File: src/rtl/exc_cp0.sv
// CP0 exception/interrupt controller: SR, Cause, EPC and PrID, plus the
// zero-latency IntReq that flushes the pipeline and redirects to the handler.
module exc_cp0 (
    input  logic        clk,
    input  logic        reset,
    input  logic [31:0] pc_m,
    input  logic [31:0] pc_nxt,
    input  logic [6:2]  exc_code_m,
    input  logic        bd_m,
    input  logic [5:0]  hw_int,
    input  logic        we,
    input  logic        eret_m,
    input  logic [4:0]  addr,
    input  logic [31:0] din,
    output logic [31:0] dout,
    output logic        int_req,
    output logic [31:0] epc,
    output logic        exl,
    output logic [31:0] handler_pc
);

    localparam logic [31:0] PRID_C    = 32'h4C4F_5249;
    localparam logic [31:0] HANDLER_C = 32'h0000_4180;

    logic [5:0]  im_q, im_d;
    logic        exl_q, exl_d;
    logic        ie_q, ie_d;
    logic        bd_q, bd_d;
    logic [5:0]  ip_q;
    logic [4:0]  code_q, code_d;
    logic [31:0] epc_q, epc_d;

    logic        irq_s, exc_s, int_req_s;
    logic [31:0] base_s, sr_s, cause_s;

    // Request decode; a bubble in M borrows the PC of the next younger instruction.
    always_comb begin
        irq_s     = (|(hw_int & im_q)) & ie_q & ~exl_q;
        exc_s     = (exc_code_m != 5'd0) & ~exl_q;
        int_req_s = irq_s | exc_s;
        if (pc_m != 32'd0) begin
            base_s = pc_m;
        end else begin
            base_s = pc_nxt;
        end
    end

    // Next-state: taking an interrupt/exception overrides mtc0 and eret; eret beats an SR write of EXL.
    always_comb begin
        im_d   = im_q;
        exl_d  = exl_q;
        ie_d   = ie_q;
        bd_d   = bd_q;
        code_d = code_q;
        epc_d  = epc_q;
        if (int_req_s) begin
            exl_d = 1'b1;
            bd_d  = bd_m;
            if (irq_s) begin
                code_d = 5'd0;
            end else begin
                code_d = exc_code_m;
            end
            if (bd_m) begin
                epc_d = base_s - 32'd4;
            end else begin
                epc_d = base_s;
            end
        end else begin
            if (we) begin
                case (addr)
                    5'd12: begin
                        im_d  = din[15:10];
                        exl_d = din[1];
                        ie_d  = din[0];
                    end
                    5'd14:   epc_d = din & 32'hFFFF_FFFC;
                    default: epc_d = epc_q;
                endcase
            end else begin
                epc_d = epc_q;
            end
            if (eret_m) begin
                exl_d = 1'b0;
            end else begin
                bd_d = bd_q;
            end
        end
    end

    // State registers; Cause.IP samples the interrupt lines on every non-reset edge.
    always_ff @(posedge clk) begin
        if (reset) begin
            im_q   <= 6'd0;
            exl_q  <= 1'b0;
            ie_q   <= 1'b0;
            bd_q   <= 1'b0;
            ip_q   <= 6'd0;
            code_q <= 5'd0;
            epc_q  <= 32'd0;
        end else begin
            im_q   <= im_d;
            exl_q  <= exl_d;
            ie_q   <= ie_d;
            bd_q   <= bd_d;
            ip_q   <= hw_int;
            code_q <= code_d;
            epc_q  <= epc_d;
        end
    end

    // mfc0 read mux from pre-edge state.
    always_comb begin
        sr_s    = {16'd0, im_q, 8'd0, exl_q, ie_q};
        cause_s = {bd_q, 15'd0, ip_q, 3'd0, code_q, 2'd0};
        case (addr)
            5'd12:   dout = sr_s;
            5'd13:   dout = cause_s;
            5'd14:   dout = epc_q;
            5'd15:   dout = PRID_C;
            default: dout = 32'd0;
        endcase
    end

    assign int_req    = int_req_s;
    assign epc        = epc_q;
    assign exl        = exl_q;
    assign handler_pc = HANDLER_C;

endmodule

File: config.mk
export PLATFORM = ihp-sg13g2
export DESIGN_NAME = exc_cp0
export DESIGN_NICKNAME = d
export VERILOG_FILES = /design/src/rtl/exc_cp0.sv
export SDC_FILE = /design/constraint.sdc
export NUM_CORES = 1
export LEC_CHECK = 0
export BUFFER_PORTS_ARGS = -buffer_cell sg13g2_buf_2
export CAP_MARGIN = 20
export CELL_PAD_IN_SITES_DETAIL_PLACEMENT = 0
export CELL_PAD_IN_SITES_GLOBAL_PLACEMENT = 1
export CORE_ASPECT_RATIO = 0.7
export CORE_MARGIN = 30
export CORE_UTILIZATION = 31
export CTS_CLUSTER_DIAMETER = 200
export DETAILED_ROUTE_END_ITERATION = 8
export GPL_ROUTABILITY_DRIVEN = 1
export PLACE_DENSITY = 0.72
export SLEW_MARGIN = 20
export SYNTH_ARGS = -nofsm -noshare
export SYNTH_HDL_FRONTEND = slang
export SYNTH_SLANG_ARGS = --single-unit
export TNS_END_PERCENT = 50
File: constraint.sdc
create_clock -name clk -period 1.8 [get_ports clk]
set_clock_uncertainty 0.1 [all_clocks]
set_input_delay 0.18 -clock clk [delete_from_list [all_inputs] [get_ports clk]]
set_output_delay 0.18 -clock clk [all_outputs]
set_load 0.02 [all_outputs]
# Yosys cells after proc, flatten, opt, wreduce, memory -nomap -nowiden
# Index checks and enable logic that the tools add are counted.
# word_totals
inputBits	117
out_inout_bits	98
regBits	52
wordCells	40
# classes
muxes	11
n_eq_ne	4
bitwise_logic	7
addsub	1
n_reduce_logical	10
# ops
cell	n
32-bit 2-to-1 mux	5
32-bit one-hot mux with 4 select lines	1
32-bit nonzero test	1
32-bit by 3-bit subtractor with 32-bit output (second input constant)	1
5-bit by 4-bit == test with 1-bit output (second input constant)	4
6-bit bitwise AND	1
3-bit nonzero test	2
6-bit OR reduction	1
5-bit 2-to-1 mux	1
5-bit nonzero test	1
1-bit 2-to-1 mux	4
2-bit AND reduction	2
2-bit nonzero test	2
1-bit bitwise AND	3
3-bit AND reduction	1
1-bit inverter	2
1-bit bitwise OR	1

# Longest topological paths before layout
# depth
ltp_word	7
ltp_mapped	10
ltp_nobuf	8

# Worst setup path after synthesis
# No wires, ideal clock.
# synth_timing
path_kind	input -> register
from	in pc_m[6]
to	reg epc_q[19], in the netlist epc[19]
setup_ps	138
path_slack_ps	237
arrival_time_ps	1325
path_buffers	0
required_ps	1562
cell_stages	7
path_cell_list	nor4_2 nand4_1 nor3_2 a21oi_2 and3_1 a21o_1 a221oi_1
# synth_between
elab_chain_len	5
# synth_rtl
element	line_no	rtl
start: declaration	6	input logic [31:0] pc_m,
32-bit nonzero test	41	if (pc_m != 32'd0) begin
32-bit 2-to-1 mux (*)	41	
32-bit by 3-bit subtractor with 32-bit output	65	epc_d = base_s - 32'd4;
32-bit 2-to-1 mux (*)	64	if (bd_m) begin
32-bit 2-to-1 mux (*)	56	if (int_req_s) begin
end signal: assignment	108	epc_q <= epc_d;
end: declaration	31	logic [31:0] epc_q, epc_d;
# Mark *: on every way between the ends. The rest lies on a longest branch, timed or not.
# A chain may end at the register's enable or synchronous reset.

# Worst setup path after layout
# layout_timing
from	in pc_m[6]
to	reg epc_q[29], in the netlist epc[29]
# Same word-level chain as after synthesis.

==> results.toml <==
[sta]
fin_crit_ns = 1.69
setup_viol = 0
drv_fanout = 0
hold_violations = 0
fmax_mhz = 591
rsz0062_at_grt = "no"
holdWs_ns = 0.0576
worst_slew_pin_slew_ns = 0.270
finalMaxSlewViolations = 0
fin_crit_sh_pct = 94.0
slew_headroom_pct = 89.2

[flow_run]
drv_cap = 0

[finish]
fill_cells = 1584
diodes = 0
syn2layout_area_growth_pct = 35.1
multiInputGateArea_um2 = 4200
register_area_um2 = 2550
drive_gt1_share_pct = 25.9
final-instance-count-excl-fill = 837
final_nets = 952

[place]
gp_congestion = 0.600
post-dp-hpwl_mm = 24.1
portBuffers = 182
dp_cells = 824

[global_route]
track_usage_pct = 7.59
first_global_vias = 5067
grt_max_degree = 9
grt_overflow = 0
antenna_found_initial = 0
grt_pass1_wl_mm = 38.3

[synth]
yosysSeqAreaShare_pct = 34.4
synth.largest_area_cell = "dfrbpq_1"
avgSynthCellArea_um2 = 13.3
synth.distinct_cells = 34
yosysMostFrequentCell = "a21oi_1"
yosysWarnings = 1
yosys_most_used_dff = "dfrbpq_1"
syn_inst = 555
ys_top_cells_by_area = "dfrbpq_1 34%, a21oi_1 9.6%, mux2_1 7.4%"
synth_top_cells_by_count = "78 x a21oi_1, 56 x buf_1, 52 x dfrbpq_1"
syn_area_um2 = 7400
synth_top_area_share_pct = 34.4
ys_ff_latch = 52

[floorplanning]
initial_utilization_pct = 31.2
ioPinCount = 215
core-area_um2 = 23700
die_w_um = 245
nWellTaps = 0
dieArea_um2 = 46300
die_h_um = 189
rows = 34

[route]
vias_per_cell = 5.53
ant_nets = 0
drtIter0Drc = 222
wl_per_cell_um = 32.5
post-route-drc-count = 0
num_vias = 4629
wl_mm = 27.2
drtPass1Iterations = 4

[power]
peakVddDrop_uv = 2760
p_per_area_nw_per_um2 = 293
p_leak_nw = 888

[clocking]
cts_tree = "built"
cts_setup_buffers = 0
cts.sinks = 52
cts_buffers = 9
root_buffer = "buf_8"
clk_latency_ns = 0.18
path_clk_slew_ns = 0.03
htree_levels = 3
holdBufCountCts = 0
cts_resized = 0
clk_path_buf_depth = 2

[setup_path]
max_stage_delay_ns = 0.22
arrival_ns = 1.66
cp_slowest_cell = "nor4_2"
cp_max_fo = 6
reg2reg_depth = 10
crit_chain = "buf_2 -> nor4_2 -> buf_1 -> nand4_1 -> or3_1 -> a21oi_2 -> and3_1 -> nand3_1 -> a21o_1"
worstSetupEndpointType = "flop"
required_ns = 1.77
worst-setup-path-type = "in2reg"
cp-start-kind = "primary input"

[run_status]
outcome = "completed"

[min_path]
min_path_cells = 2
hold_path.class = "in2reg"
-- cell usage in the layout, fill, tap and decap left out, drive strengths merged, types with 8 or more instances in the layout --
master,count
a22oi,15
nor3,13
nor2,30
nand2b,22
tielo,29
mux2,30
a221oi,11
nand3,18
o21ai,50
a21oi,82
a21o,8
buf,262
nor2b,16
nand2,35
dfrbpq,52
inv,28
nor4,12
tiehi,55
and2,31
xor2,10
-- kinds of logic (layout without fill, tap and decap cells) --
| logic type | Yosys count | count (layout) | share of synthesized area, % |
|---|---|---|---|
| muxes | 30 | 30 | 7.36 |
| xor gates and xnor gates | 12 | 12 | 2.35 |
| DFF | 52 | 52 | 34.4 |
| other | 2 | 84 | 0.196 |
| and+or+nand+nor | 203 | 203 | 24.9 |
| buffers and inverters | 90 | 290 | 8.56 |
| AOI/OAI and AO/OA | 166 | 166 | 22.2 |
-- where the power goes --
group,internal (mW),switching (mW)
clock network,0.375,0.304
logic,0.226,0.323
registers,1.66,0.0426
-- critical path: cells and delay by family --
family,cells,cell delay (ns)
AOI/OAI and AO/OA,2,0.29
buffers and inverters,2,0.22
and+or+nand+nor,5,0.96
-- metal layers --
metal	global-route usage [%]	routed length (um)	vias up	part of all wire (%)
Metal1	-	-	2426	-
Metal2	16.3	12900	2126	47
Metal3	14.2	14100	77	52
Metal4	0	292	0	1.1
Metal5	0	0	-	0
-- layout make-up --
cell class | instances | share of cell area [%]
tie | 84 | 6.10
sequential | 52 | 25.5
inverter | 24 | 1.33
clock inverter | 4 | 0.218
clock buffer | 9 | 2.12
timing repair buffer | 253 | 22.7
multi-input combinational | 411 | 42.1
-- state kept, by name, summed over array words and instances, names as in the netlist --
signal	cells
bd_q	1
code_q	5
epc	32
exl	1
ie_q	1
im_q	6
ip_q	6
-- worst paths after layout --
path | slack (ns) | endpoint | from
worst max-delay path | 0.11 | epc[29] | pc_m[6]
worst min-delay path | 0.06 | ip_q[3] | hw_int[3]
worst max register to register | 0.21 | epc[24] | im_q[1]
worst min register to register | 0.20 | code_q[1] | code_q[1]
-- metrics by stage --
step	cell area [um2]	setup TNS [ns]	utilization, %	worst slack, ns	total power [mW]
6_report	9990	0	42.2	0.109	2.93
5_1_grt	9990	0	42.2	0.0283	3.05
4_1_cts	9990	0	42.2	0.0334	2.94
3_5_place_dp	9760	-0.0656	41.2	-0.0277	2.26
3_3_place_gp	9760	0	41.2	0.00315	2.25
2_1_floorplan	7990	0	-	0.237	1.99
Note: power is estimated with default switching activity, not from simulation.
